## src/rtl/rr_stream_arbiter.sv

```systemverilog
// Round-robin packet arbiter: merges P_NUM_INPUTS valid/ready/last streams onto one output.
// Optional macro RR_STREAM_ARBITER_FAST_PATH_EN gives input 0 a zero-latency path from IDLE.
module rr_stream_arbiter #(
    parameter int unsigned P_NUM_INPUTS = 4,
    parameter int unsigned P_DATA_WIDTH = 32
) (
    input  logic                                 clk,
    input  logic                                 rst,
    input  logic [P_NUM_INPUTS-1:0]              valid_in,
    input  logic [P_NUM_INPUTS-1:0]              last_in,
    input  logic [P_NUM_INPUTS*P_DATA_WIDTH-1:0] data_in,
    output logic [P_NUM_INPUTS-1:0]              ready_in,
    output logic                                 valid_out,
    output logic                                 last_out,
    output logic [P_DATA_WIDTH-1:0]              data_out,
    input  logic                                 ready_out,
    output logic [$clog2(P_NUM_INPUTS)-1:0]      grant_out,
    output logic                                 active_out
);

    localparam int unsigned P_SEL_WIDTH = $clog2(P_NUM_INPUTS);

    typedef enum logic {
        ST_IDLE   = 1'b0,
        ST_ACTIVE = 1'b1
    } state_t;

    state_t                   state_q, state_d;
    logic [P_SEL_WIDTH-1:0]   grant_q, grant_d;
    logic [P_SEL_WIDTH-1:0]   ptr_q, ptr_d;
    logic [P_SEL_WIDTH-1:0]   ptr_inc;
    logic [P_SEL_WIDTH-1:0]   rr_pick;
    logic                     rr_found;
    logic [P_SEL_WIDTH-1:0]   out_sel;
    logic [P_DATA_WIDTH-1:0]  data_arr [P_NUM_INPUTS];

    for (genvar gi = 0; gi < P_NUM_INPUTS; gi++) begin : g_unpack
        assign data_arr[gi] = data_in[gi*P_DATA_WIDTH +: P_DATA_WIDTH];
    end

    // First requester at or after ptr, wrapping around.
    always_comb begin
        int unsigned idx;
        rr_found = 1'b0;
        rr_pick  = '0;
        for (int unsigned k = 0; k < P_NUM_INPUTS; k++) begin
            idx = 32'(ptr_q) + k;
            if (idx >= P_NUM_INPUTS) begin
                idx = idx - P_NUM_INPUTS;
            end
            if (!rr_found && valid_in[P_SEL_WIDTH'(idx)]) begin
                rr_found = 1'b1;
                rr_pick  = P_SEL_WIDTH'(idx);
            end
        end
    end

    assign ptr_inc = (grant_q == P_SEL_WIDTH'(P_NUM_INPUTS - 1)) ? '0
                                                                 : grant_q + P_SEL_WIDTH'(1);

    // Next-state and handshake logic; ready_in never depends on valid_in.
    always_comb begin
        state_d   = state_q;
        grant_d   = grant_q;
        ptr_d     = ptr_q;
        out_sel   = grant_q;
        valid_out = 1'b0;
        ready_in  = '0;
        case (state_q)
            ST_IDLE: begin
`ifdef RR_STREAM_ARBITER_FAST_PATH_EN
                out_sel     = '0;
                valid_out   = valid_in[0];
                ready_in[0] = ready_out;
                if (valid_in[0]) begin
                    grant_d = '0;
                    if (ready_out && last_in[0]) begin
                        ptr_d = P_SEL_WIDTH'(1);
                    end else begin
                        state_d = ST_ACTIVE;
                    end
                end else if (rr_found) begin
                    grant_d = rr_pick;
                    state_d = ST_ACTIVE;
                end
`else
                if (rr_found) begin
                    grant_d = rr_pick;
                    state_d = ST_ACTIVE;
                end
`endif
            end
            ST_ACTIVE: begin
                valid_out         = valid_in[grant_q];
                ready_in[grant_q] = ready_out;
                if (valid_in[grant_q] && ready_out && last_in[grant_q]) begin
                    state_d = ST_IDLE;
                    ptr_d   = ptr_inc;
                end
            end
            default: state_d = ST_IDLE;
        endcase
        if (rst) begin
            valid_out = 1'b0;
            ready_in  = '0;
        end
    end

    assign data_out   = data_arr[out_sel];
    assign last_out   = last_in[out_sel];
    assign grant_out  = grant_q;
    assign active_out = (state_q == ST_ACTIVE);

    always_ff @(posedge clk) begin
        if (rst) begin
            state_q <= ST_IDLE;
            grant_q <= '0;
            ptr_q   <= '0;
        end else begin
            state_q <= state_d;
            grant_q <= grant_d;
            ptr_q   <= ptr_d;
        end
    end

endmodule

```

## config.mk

```make
export PLATFORM = asap7
export DESIGN_NAME = rr_stream_arbiter
export DESIGN_NICKNAME = d
export VERILOG_FILES = /design/src/rtl/rr_stream_arbiter.sv
export SDC_FILE = /design/constraint.sdc
export NUM_CORES = 1
export LEC_CHECK = 0
export BUFFER_PORTS_ARGS = -buffer_cell BUFx3_ASAP7_75t_R
export CAP_MARGIN = 20
export CORE_MARGIN = 1
export CORE_UTILIZATION = 28
export CORNER = BC
export CTS_CLUSTER_DIAMETER = 5
export CTS_CLUSTER_SIZE = 14
export DETAILED_ROUTE_END_ITERATION = 10
export PLACE_DENSITY = 0.66
export SETUP_SLACK_MARGIN = 20.0
export SYNTH_ARGS = -nofsm -noshare
export SYNTH_HDL_FRONTEND = slang
export SYNTH_SLANG_ARGS = --single-unit
```

## constraint.sdc

```tcl
# times in ps, capacitances in fF
create_clock -name clk -period 240 [get_ports clk]
set_clock_uncertainty 5 [all_clocks]
set_input_delay 48 -clock clk [delete_from_list [all_inputs] [get_ports clk]]
set_output_delay 48 -clock clk [all_outputs]
set_load 0.5 [all_outputs]
```

==> reports/qor.txt, run 1 <==
Worst path buffer plus inverter count: 3
# setup viols final: 2
1st-iter DRT viols: 40
Status: finished, violations left
Die width: 11.5 um
Nets: 585
Crit path required time: 187 ps
FF-to-FF setup slack: 22 ps
CP cell instances: INVx2 -> BUFx10 -> AO21x1 -> OR2x2 -> OA21x2 -> BUFx3
Rows: 35
GR Util All Layers: 7.73%
Die area: 133 um^2
DRC violations left: 0
CTS Hold Buffers Added: 0
Largest net degree at the start of global routing: 49
H-tree depth: 1
RSZ-0062 raised after global routing: true
Setup CP Type: flip-flop to primary output
CP Max Fanout: 44
Launch point of the worst reg-to-reg path: grant_out[0]$_SDFFE_PP0P_
Register bit count reported by yosys: 5
First-pass GRT wire length: 1390 um
Leak pwr: 32.9 nW
Top cells by count, synth: 68 x AO21x1, 64 x AND2x2, 33 x OA21x2, 33 x OR2x2, 21 x BUFx2
Final worst-path cycle share: 100%
Fin area: 43.4 um^2
Post-DRT Antenna Nets: 0
Leading area contributor after synthesis: AO21x1
Top cell type's share of synthesized area: 23.3%
Worst min path class: input pin to flip-flop
Final Hold Vio Count: 0
Post-synthesis sequential area ratio: 5.71%
CTS buffer count: 3
Worst-Skew Late Latency: 27 ps
Worst hold path cell count: 2
VDD IR max: 2.40 mV
Synth Area per Inst: 0.0928 um^2
Count leader, synth: AO21x1
Violated checks: setup timing
Port Buffers: 179
Fmax: 4.16 GHz
PnR worst setup slack: -0.178 ps
Initial Utilization: 28.4%
Yosys cell types: 22
Critical path startpoint category: flip-flop
Worst-Margin Slew: 59.5 ps
Min-delay src: rst
CP max-delay cell: DFFHQNx2
# IOs: 180
Final Util: 48.4%
CP peak stage delay: 57 ps
Layout area overhead: 70.2%
Core region area: 89.8 um^2
Final HPWL DP: 721 um
Die Y-Extent: 11.5 um
Crit. End Element: primary output
GRT overflow: 0
M3 routed WL: 368 um
M2 wire length: 342 um
Hold WS: 25.7 ps
Ant. Diodes: 0
Capture point of the worst reg-to-reg path: ptr_q[1]$_SDFFE_PP0P_
Clock root cell: BUFx2
Drt total wl: 910 um
Max cap viols: 0
Via density: 6.00
Yosys warns: 1
R2R depth: 7
Router iterations before antenna repair: 3
Async SR Flop Fraction: 0%
Synth top area cells: AO21x1 23%, AND2x2 22%, OA21x2 13%
Synth Instances: 275
CTS tree: done
Worst hold endpoint: grant_out[0]$_SDFFE_PP0P_
Vias in the first global route: 2,947
Max Root-Sink Buffers: 2
Main synth FF type: DFFHQNx1
WL/cell: 1.77 um
Fill count: 528
Final Max Slew Viols: 0
Top routing layer used: M5
Fin crit period: 240 ps
M4 wire len: 119 um
Rel. slew slack: 81.4%
Worst endpoint data arrival time: 187 ps
Pre-CTS setup slack: 30.5 ps
Share of layout cells above drive strength 1: 76.4%
Placed Area: 42.0 um^2
Delay-heaviest family, CP: flip-flops
Clk sinks: 5
Final GP Congestion: 0.555
Vias: 3,091
Pwr dens: 9970 nW/um^2
Cell Area, Synth: 25.5 um^2
Syn nets: 414
Reg clk slew, reported paths: 9 ps
-- layer usage --
metal / vias to the layer above / track usage [%]
M2: 1494 / 17.6
M3: 225 / 13.8
M1: 1272 / -
M4: 100 / 3.18
M7: - / 0
M6: 0 / 0
M5: 0 / 3.39
-- state kept, by name, summed over array words and instances, names as in the netlist --
name        count
active_out      1
ptr_q           2
grant_out       2
-- how the worst max path moves through the flow --
stage / start / endpoint / slack, ps / cells after the start
after global placement: grant_out[0]$_SDFFE_PP0P_ / data_out[31] / 30 / 6
after detailed placement: grant_out[0]$_SDFFE_PP0P_ / data_out[22] / 31 / 6
final: grant_out[0]$_SDFFE_PP0P_ / data_out[22] / -0.2 / 6
after global routing: grant_out[0]$_SDFFE_PP0P_ / data_out[13] / -6 / 6
after floorplan: grant_out[0]$_SDFFE_PP0P_ / data_out[10] / 36 / 7
after CTS: grant_out[0]$_SDFFE_PP0P_ / data_out[31] / 3 / 6
-- cells in the final DEF, fill, tap and decap left out, drive strengths merged --
cell | synthesis | layout
AND2 | 64 | 64
AND3 | 5 | 5
AND4 | 1 | 1
AO21 | 68 | 68
AO222 | 1 | 1
AO32 | 1 | 1
AOI211 | 1 | 1
BUF | 24 | 194
DFFHQN | 5 | 5
INV | 12 | 12
NAND2 | 9 | 9
NOR2 | 3 | 3
OA21 | 33 | 33
OA211 | 8 | 8
OAI21 | 2 | 2
OR2 | 33 | 33
OR4 | 3 | 3
OR5 | 1 | 1
XOR2 | 1 | 1
-- cells by family (layout without fill, tap and decap cells) --
family          Yosys count  in the layout  synth area share (%)
flops                     5              5                  5.71
compound gates          114            114                  42.9
simple gates            119            119                  41.1
xor+xnor                  1              1                 0.629
buf+inv                  36            206                  9.60
-- final cells by class --
| class | instances | area (um^2) | area share (%) |
|---|---|---|---|
| well taps | 70 | 2.04 | 4.70 |
| inverters | 12 | 0.554 | 1.28 |
| flip-flops and latches | 5 | 1.49 | 3.42 |
| repair buffers | 190 | 17.3 | 39.8 |
| multi-input cells | 234 | 21.8 | 50.2 |
| clock buffers | 4 | 0.292 | 0.671 |
-- per-stage QoR --
stage	setup TNS (ps)	total power [mW]	cells
final	-0.192	0.433	515
after global routing	-130	0.452	515
after CTS	0	0.427	510
after detailed placement	0	0.388	506
after global placement	0	0.386	506
after floorplan	0	0.250	275
-- report_power, final --
group	total (mW)	leakage, nW	switching (mW)	internal (mW)
sequential	0.0418	0.884	0.00619	0.0357
combinational	0.356	31.8	0.113	0.243
clock	0.0354	0.174	0.0136	0.0218
-- worst reg2reg max path, stage delays in order, from the launching register on --
cell	delay (ps)
DFFHQNx2	57
BUFx12f	21
BUFx3	17
NAND2x1	6
OA211x2	27
OR5x1	43
NAND2x1	14
OA211x2	21
-- repair_timing --
action | in CTS | in global routing
setup buffers | 0 | 3
setup endpoints to repair | 35 | 36
gates cloned | 0 | 2
gates resized for setup | 8 | 8
pin swaps | 0 | 4
Power figures use the tool's default switching activity.
==> inputs of run 2 (changes only) <==
--- a/constraint.sdc
+++ b/constraint.sdc
@@ -5,2 +5,2 @@
 set_output_delay 48 -clock clk [all_outputs]
-set_load 0.5 [all_outputs]
+set_load 10 [all_outputs]
==> run 2 against run 1 <==
The flow still finishes with violations (setup timing). Critical path depth is 1 higher. Maximum frequency decreased by 3.1%. Non-clock buffer count increased by 6. Register-to-register slack hardly changed. Clock-buffer cell count did not move. Final area up 7.7%. Cell count grew 1.2%. Setup slack worse by 7.6 ps. Core utilization grew 3.7 points. Sequential share of layout area down 0.24 points. Critical path type unchanged. Largest power group unchanged. Highest routed layer unchanged.
==> reports/qor.txt, run 2 (synthesis gave the netlist of run 1 again) <==
# setup viols final: 21
Delay-heaviest family, CP: buffers and inverters
Router iterations before antenna repair: 4
Fmax: 4.04 GHz
CP max-delay cell: DFFHQNx2
PnR worst setup slack: -7.82 ps
# IOs: 180
H-tree depth: 1
Share of layout cells above drive strength 1: 76.5%
Fin area: 46.8 um^2
Worst endpoint data arrival time: 195 ps
Critical path startpoint category: flip-flop
Drt total wl: 958 um
Die area: 133 um^2
Clock root cell: BUFx2
CP Max Fanout: 25
Nets: 591
Violated checks: setup timing
Multi-input gate area: 22.1 um^2
Hold WS: 25.8 ps
Setup_tns: -110 ps
Switching share of power: 44.4%
CTS buffer count: 3
Reg clk slew, reported paths: 10 ps
GRT overflow: 0
Rel. slew slack: 81.6%
Worst hold endpoint: grant_out[0]$_SDFFE_PP0P_
Port Buffers: 179
Core region area: 89.8 um^2
Final GP Congestion: 0.547
Final worst-path cycle share: 103%
Final Hold Vio Count: 0
Die Y-Extent: 11.5 um
Placed cells: 507
Commonest non-fill, non-tap cell in the layout: BUFx3
1st-iter DRT viols: 82
Pwr dens: 13,600 nW/um^2
WL/cell: 1.84 um
FF-to-FF setup slack: 21 ps
Most frequent cells in the layout: 149 x BUFx3, 68 x AO21x1, 57 x AND2x2
Worst-Skew Late Latency: 27 ps
Setup CP Type: flip-flop to primary output
CTS tree: done
Sequential Area: 1.49 um^2
CP peak stage delay: 45 ps
Crit path required time: 187 ps
Final Max Slew Viols: 0
Largest net degree at the start of global routing: 36
Rows: 35
Vias: 3,107
Placed Area: 42.2 um^2
Status: finished, violations left
Internal: 0.355 mW
Combinational Power Share: 88.1%
Launch point of the worst reg-to-reg path: grant_out[0]$_SDFFE_PP0P_
Fin crit period: 248 ps
Worst hold path cell count: 2
Worst path buffer plus inverter count: 3
Leak pwr: 37.0 nW
Vias in the first global route: 3,142
Max Root-Sink Buffers: 2
Final HPWL DP: 751 um
CP cell instances: BUFx6f -> BUFx12f -> AND2x2 -> AO21x1 -> OR2x2 -> OA21x2 -> BUFx6f
R2R depth: 8
Max cap viols: 0
Crit. End Element: primary output
First-pass GRT wire length: 1500 um
CP most frequent cell: BUFx6f
Worst min path class: input pin to flip-flop
Capture point of the worst reg-to-reg path: ptr_q[1]$_SDFFE_PP0P_
Layout area overhead: 83.3%
Via density: 5.96
Psw: 0.283 mW
Post-Layout Cell Count: 521
Initial Utilization: 28.4%
DRC violations left: 0
RSZ-0062 raised after global routing: true
Final Util: 52.1%
Sequential share of power: 6.3%
Ant. Diodes: 0
Fill count: 518
GR Util All Layers: 8.51%
VDD IR max: 3.42 mV
Min-delay src: rst
Die width: 11.5 um
Clk sinks: 5
Clock power share: 5.6%
Post-DRT Antenna Nets: 0
Worst-Margin Slew: 58.8 ps
## run 2: changes by cell type in the layout (fill, tap and decap cells not counted), sizes merged
cell	delta
BUF	+6
## run 2: per-layer routing
layer / wire (um) / global-route usage, % / up-vias
M7: 0 / 0 / -
M6: 0 / 0 / 0
M5: 106 / 4.77 / 0
M4: 113 / 2.97 / 103
M3: 393 / 15.6 / 249
M2: 344 / 18.5 / 1471
M1: - / - / 1284
## run 2: how the worst max path moves through the flow
stage                              startpoint           end  slack [ps]  cells after the start
floorplan           grant_out[0]$_SDFFE_PP0P_  data_out[10]          24                      7
global placement    grant_out[0]$_SDFFE_PP0P_  data_out[21]          22                      6
CTS                 grant_out[0]$_SDFFE_PP0P_     valid_out          -4                      7
finish              grant_out[0]$_SDFFE_PP0P_   data_out[0]          -8                      7
detailed placement  grant_out[0]$_SDFFE_PP0P_  data_out[20]          21                      6
global route        grant_out[0]$_SDFFE_PP0P_  data_out[29]         -17                      7
## run 2: power groups by stage
stage               sequential [mW]  clock, mW  combinational [mW]
global placement             0.0413          0               0.489
CTS                          0.0406     0.0356               0.554
global route                 0.0406     0.0373               0.578
finish                       0.0403     0.0355               0.562
floorplan                    0.0383          0               0.353
detailed placement           0.0413          0               0.491
## run 2: cell type report
class	count	area share, %
timing repair buffer	196	43.5
tap	70	4.36
multi-input combinational	234	47.2
sequential	5	3.18
clock buffer	4	0.623
inverter	12	1.18
## run 2: timing repair
| item | CTS | global route |
|---|---|---|
| hold buffers | 0 | 0 |
| setup endpoints to repair | 36 | 39 |
| gates cloned | 3 | 0 |
| hold endpoints to repair | 0 | 0 |
| pin swaps | 2 | 8 |
| setup buffers | 4 | 3 |
| resized for setup | 80 | 17 |
## run 2: stage by stage
stage | setup WS (ps) | power [mW]
after floorplan | 23.7 | 0.391
after global placement | 22.1 | 0.530
after detailed placement | 21.3 | 0.532
after CTS | -3.72 | 0.630
after global routing | -17.0 | 0.656
final | -7.82 | 0.638
==> inputs of run 3 (changes only) <==
--- a/config.mk
+++ b/config.mk
@@ -7,2 +7,3 @@
 export LEC_CHECK = 0
+export ABC_AREA = 1
 export BUFFER_PORTS_ARGS = -buffer_cell BUFx3_ASAP7_75t_R
@@ -10,3 +11,3 @@
 export CORE_MARGIN = 1
-export CORE_UTILIZATION = 28
+export CORE_UTILIZATION = 31
 export CORNER = BC
@@ -15,3 +16,3 @@
 export DETAILED_ROUTE_END_ITERATION = 10
-export PLACE_DENSITY = 0.66
+export PLACE_DENSITY = 0.75
 export SETUP_SLACK_MARGIN = 20.0
==> constraint.sdc (replaced) <==
# times in ps, capacitances in fF
create_clock -name clk -period 240 [get_ports clk]
set_clock_uncertainty 5 [all_clocks]
set_input_delay 24 -clock clk [delete_from_list [all_inputs] [get_ports clk]]
set_output_delay 24 -clock clk [all_outputs]
set_load 10 [all_outputs]
==> run 3 against run 2 <==
The run now ends clean. Core utilization is 8.6 points higher. Synthesized cell count is 35% lower. Die area is 21% lower. Largest cell class unchanged.
==> reports/qor.txt, run 3 <==
Top cells by count, synth: 32 x AO221x1, 32 x AO22x1, 17 x NAND2x1
Clock root cell: BUFx2
RSZ-0062 raised after global routing: true
PnR worst setup slack: 22.4 ps
VDD IR max: 3.03 mV
Die Y-Extent: 10.3 um
Status: complete, no violations
Via density: 6.72
1st-iter DRT viols: 106
M2 wire length: 344 um
Combinational Power Share: 87.5%
WL/cell: 2.29 um
Max cap viols: 0
Async SR Flop Fraction: 0%
Reg clk slew, reported paths: 9 ps
Share of layout cells above drive strength 1: 61.8%
Vias: 2,851
DRC violations left: 0
Final HPWL DP: 778 um
Worst-Skew Late Latency: 26 ps
Clock power share: 5.8%
Combinational family with the most area after synthesis: compound AO/OA/AOI/OAI gates
Die width: 10.3 um
Fin crit period: 218 ps
GR Util All Layers: 10.7%
First-pass GRT wire length: 1450 um
Main synth FF type: DFFHQNx1
Simple logic cell fraction of the synthesized area: 25.3%
Ant. Diodes: 0
Nets: 504
Final worst-path cycle share: 90.7%
Worst path buffer plus inverter count: 2
Post-Layout Cell Count: 424
Port Buffers: 179
Leak pwr: 25.4 nW
Compound-gate portion of the synthesized area: 56.4%
Drt total wl: 973 um
Placed Area: 37.8 um^2
Post-synthesis sequential area ratio: 6.85%
Internal: 0.282 mW
Yosys warns: 1
Fmax: 4.60 GHz
CTS buffer count: 3
Crit. End Element: primary output
CTS tree: done
H-tree depth: 1
CP peak stage delay: 52 ps
# IOs: 180
Final Hold Vio Count: 0
Pre-CTS setup slack: 25.7 ps
Final GP Congestion: 0.562
XOR/XNOR Fraction of Synth Area: 1.58%
Core region area: 66.5 um^2
Psw: 0.319 mW
Synth Area per Inst: 0.120 um^2
Synth top area cells: AO221x1 22%, AO22x1 20%, NAND2x1 7.0%
Layout area overhead: 89.7%
Post-synthesis adder-cell area fraction: 0%
CP Max Fanout: 9
Router iterations before antenna repair: 4
Delay-heaviest family, CP: flip-flops
Initial Utilization: 32.0%
Cell Area, Synth: 21.3 um^2
M3 routed WL: 405 um
Register bit count reported by yosys: 5
CP cell instances: BUFx6f -> NOR2x1 -> AO22x1 -> AO221x1 -> BUFx3
Post-DRT Antenna Nets: 0
Die area: 106 um^2
Setup_tns: 0 ps
Syn nets: 317
Yosys cell types: 27
Max Root-Sink Buffers: 2
Final Max Slew Viols: 0
Top cell type's share of synthesized area: 21.9%
Pwr dens: 14,900 nW/um^2
Setup CP Type: flip-flop to primary output
M4 wire len: 131 um
Leading area contributor after synthesis: AO221x1
Most frequent cells in the layout: 178 x BUFx3, 32 x AO22x1, 32 x AO221x1
Clk sinks: 5
Top routing layer used: M5
GRT overflow: 0
CP max-delay cell: DFFHQNx2
Critical path startpoint category: flip-flop
CTS Hold Buffers Added: 0
Switching share of power: 53.0%
Sequential share of power: 6.7%
Commonest non-fill, non-tap cell in the layout: BUFx3
Rel. slew slack: 83.1%
Placed cells: 408
Crit path required time: 211 ps
Synth Instances: 178
Worst-Margin Slew: 54.1 ps
Rows: 30
Worst min path class: input pin to flip-flop
Worst endpoint data arrival time: 189 ps
Largest net degree at the start of global routing: 27
Fin area: 40.4 um^2
Vias in the first global route: 2,637
# setup viols final: 0
==> run 3: kinds of logic after synthesis <==
group | count (synthesis)
compound gates | 91
simple gates | 53
buf+inv | 27
xor+xnor | 2
flops | 5
==> run 3: area by class of cell <==
| cell class | count | area (um^2) |
|---|---|---|
| Fill cell | 356 | 26.1 |
| Sequential cell | 5 | 1.49 |
| Tap cell | 60 | 1.75 |
| Inverter | 11 | 0.598 |
| Multi-Input combinational cell | 149 | 18.2 |
| Timing Repair Buffer | 195 | 18.0 |
| Clock buffer | 4 | 0.292 |
==> run 3: power by group through the flow <==
stage               Combinational, mW  Sequential, mW  Clock, mW
floorplan                       0.328          0.0395          0
global placement                0.481          0.0417          0
detailed placement              0.482          0.0420          0
CTS                             0.501          0.0399     0.0353
global route                    0.538          0.0403     0.0363
finish                          0.526          0.0400     0.0350
==> run 3: final timing paths <==
check	depth (start not counted)	slack, ps	end	startpoint
max	5	22	data_out[18]	grant_out[0]$_SDFFE_PP0P_
max reg2reg	9	51	grant_out[0]$_SDFFE_PP0P_	ptr_q[0]$_SDFFE_PP0P_
min	2	0.7	ptr_q[0]$_SDFFE_PP0P_	rst
min reg2reg	3	49	grant_out[1]$_SDFFE_PP0P_	active_out$_SDFF_PP0_
==> run 3: per-stage QoR <==
stage	util, %	power (mW)	hold WS [ps]
floorplan	-	0.368	13.7
global placement	56.9	0.523	28.9
detailed placement	56.9	0.524	29.2
CTS	58.9	0.576	0.549
global route	60.7	0.615	1.01
finish	60.7	0.601	0.685
==> run 3: routing by layer <==
| metal | vias up | GRT usage (%) |
|---|---|---|
| M3 | 263 | 19.3 |
| M5 | 0 | 5.69 |
| M1 | 1074 | - |
| M7 | - | 0 |
| M4 | 98 | 5.46 |
| M6 | 0 | 0 |
| M2 | 1416 | 22.4 |
==> run 3: repair_timing <==
action / CTS / global route
cloned: 3 / 0
pin swaps: 1 / 1
setup endpoints to repair: 35 / 33
resized for setup: 9 / 25
setup buffers: 4 / 5
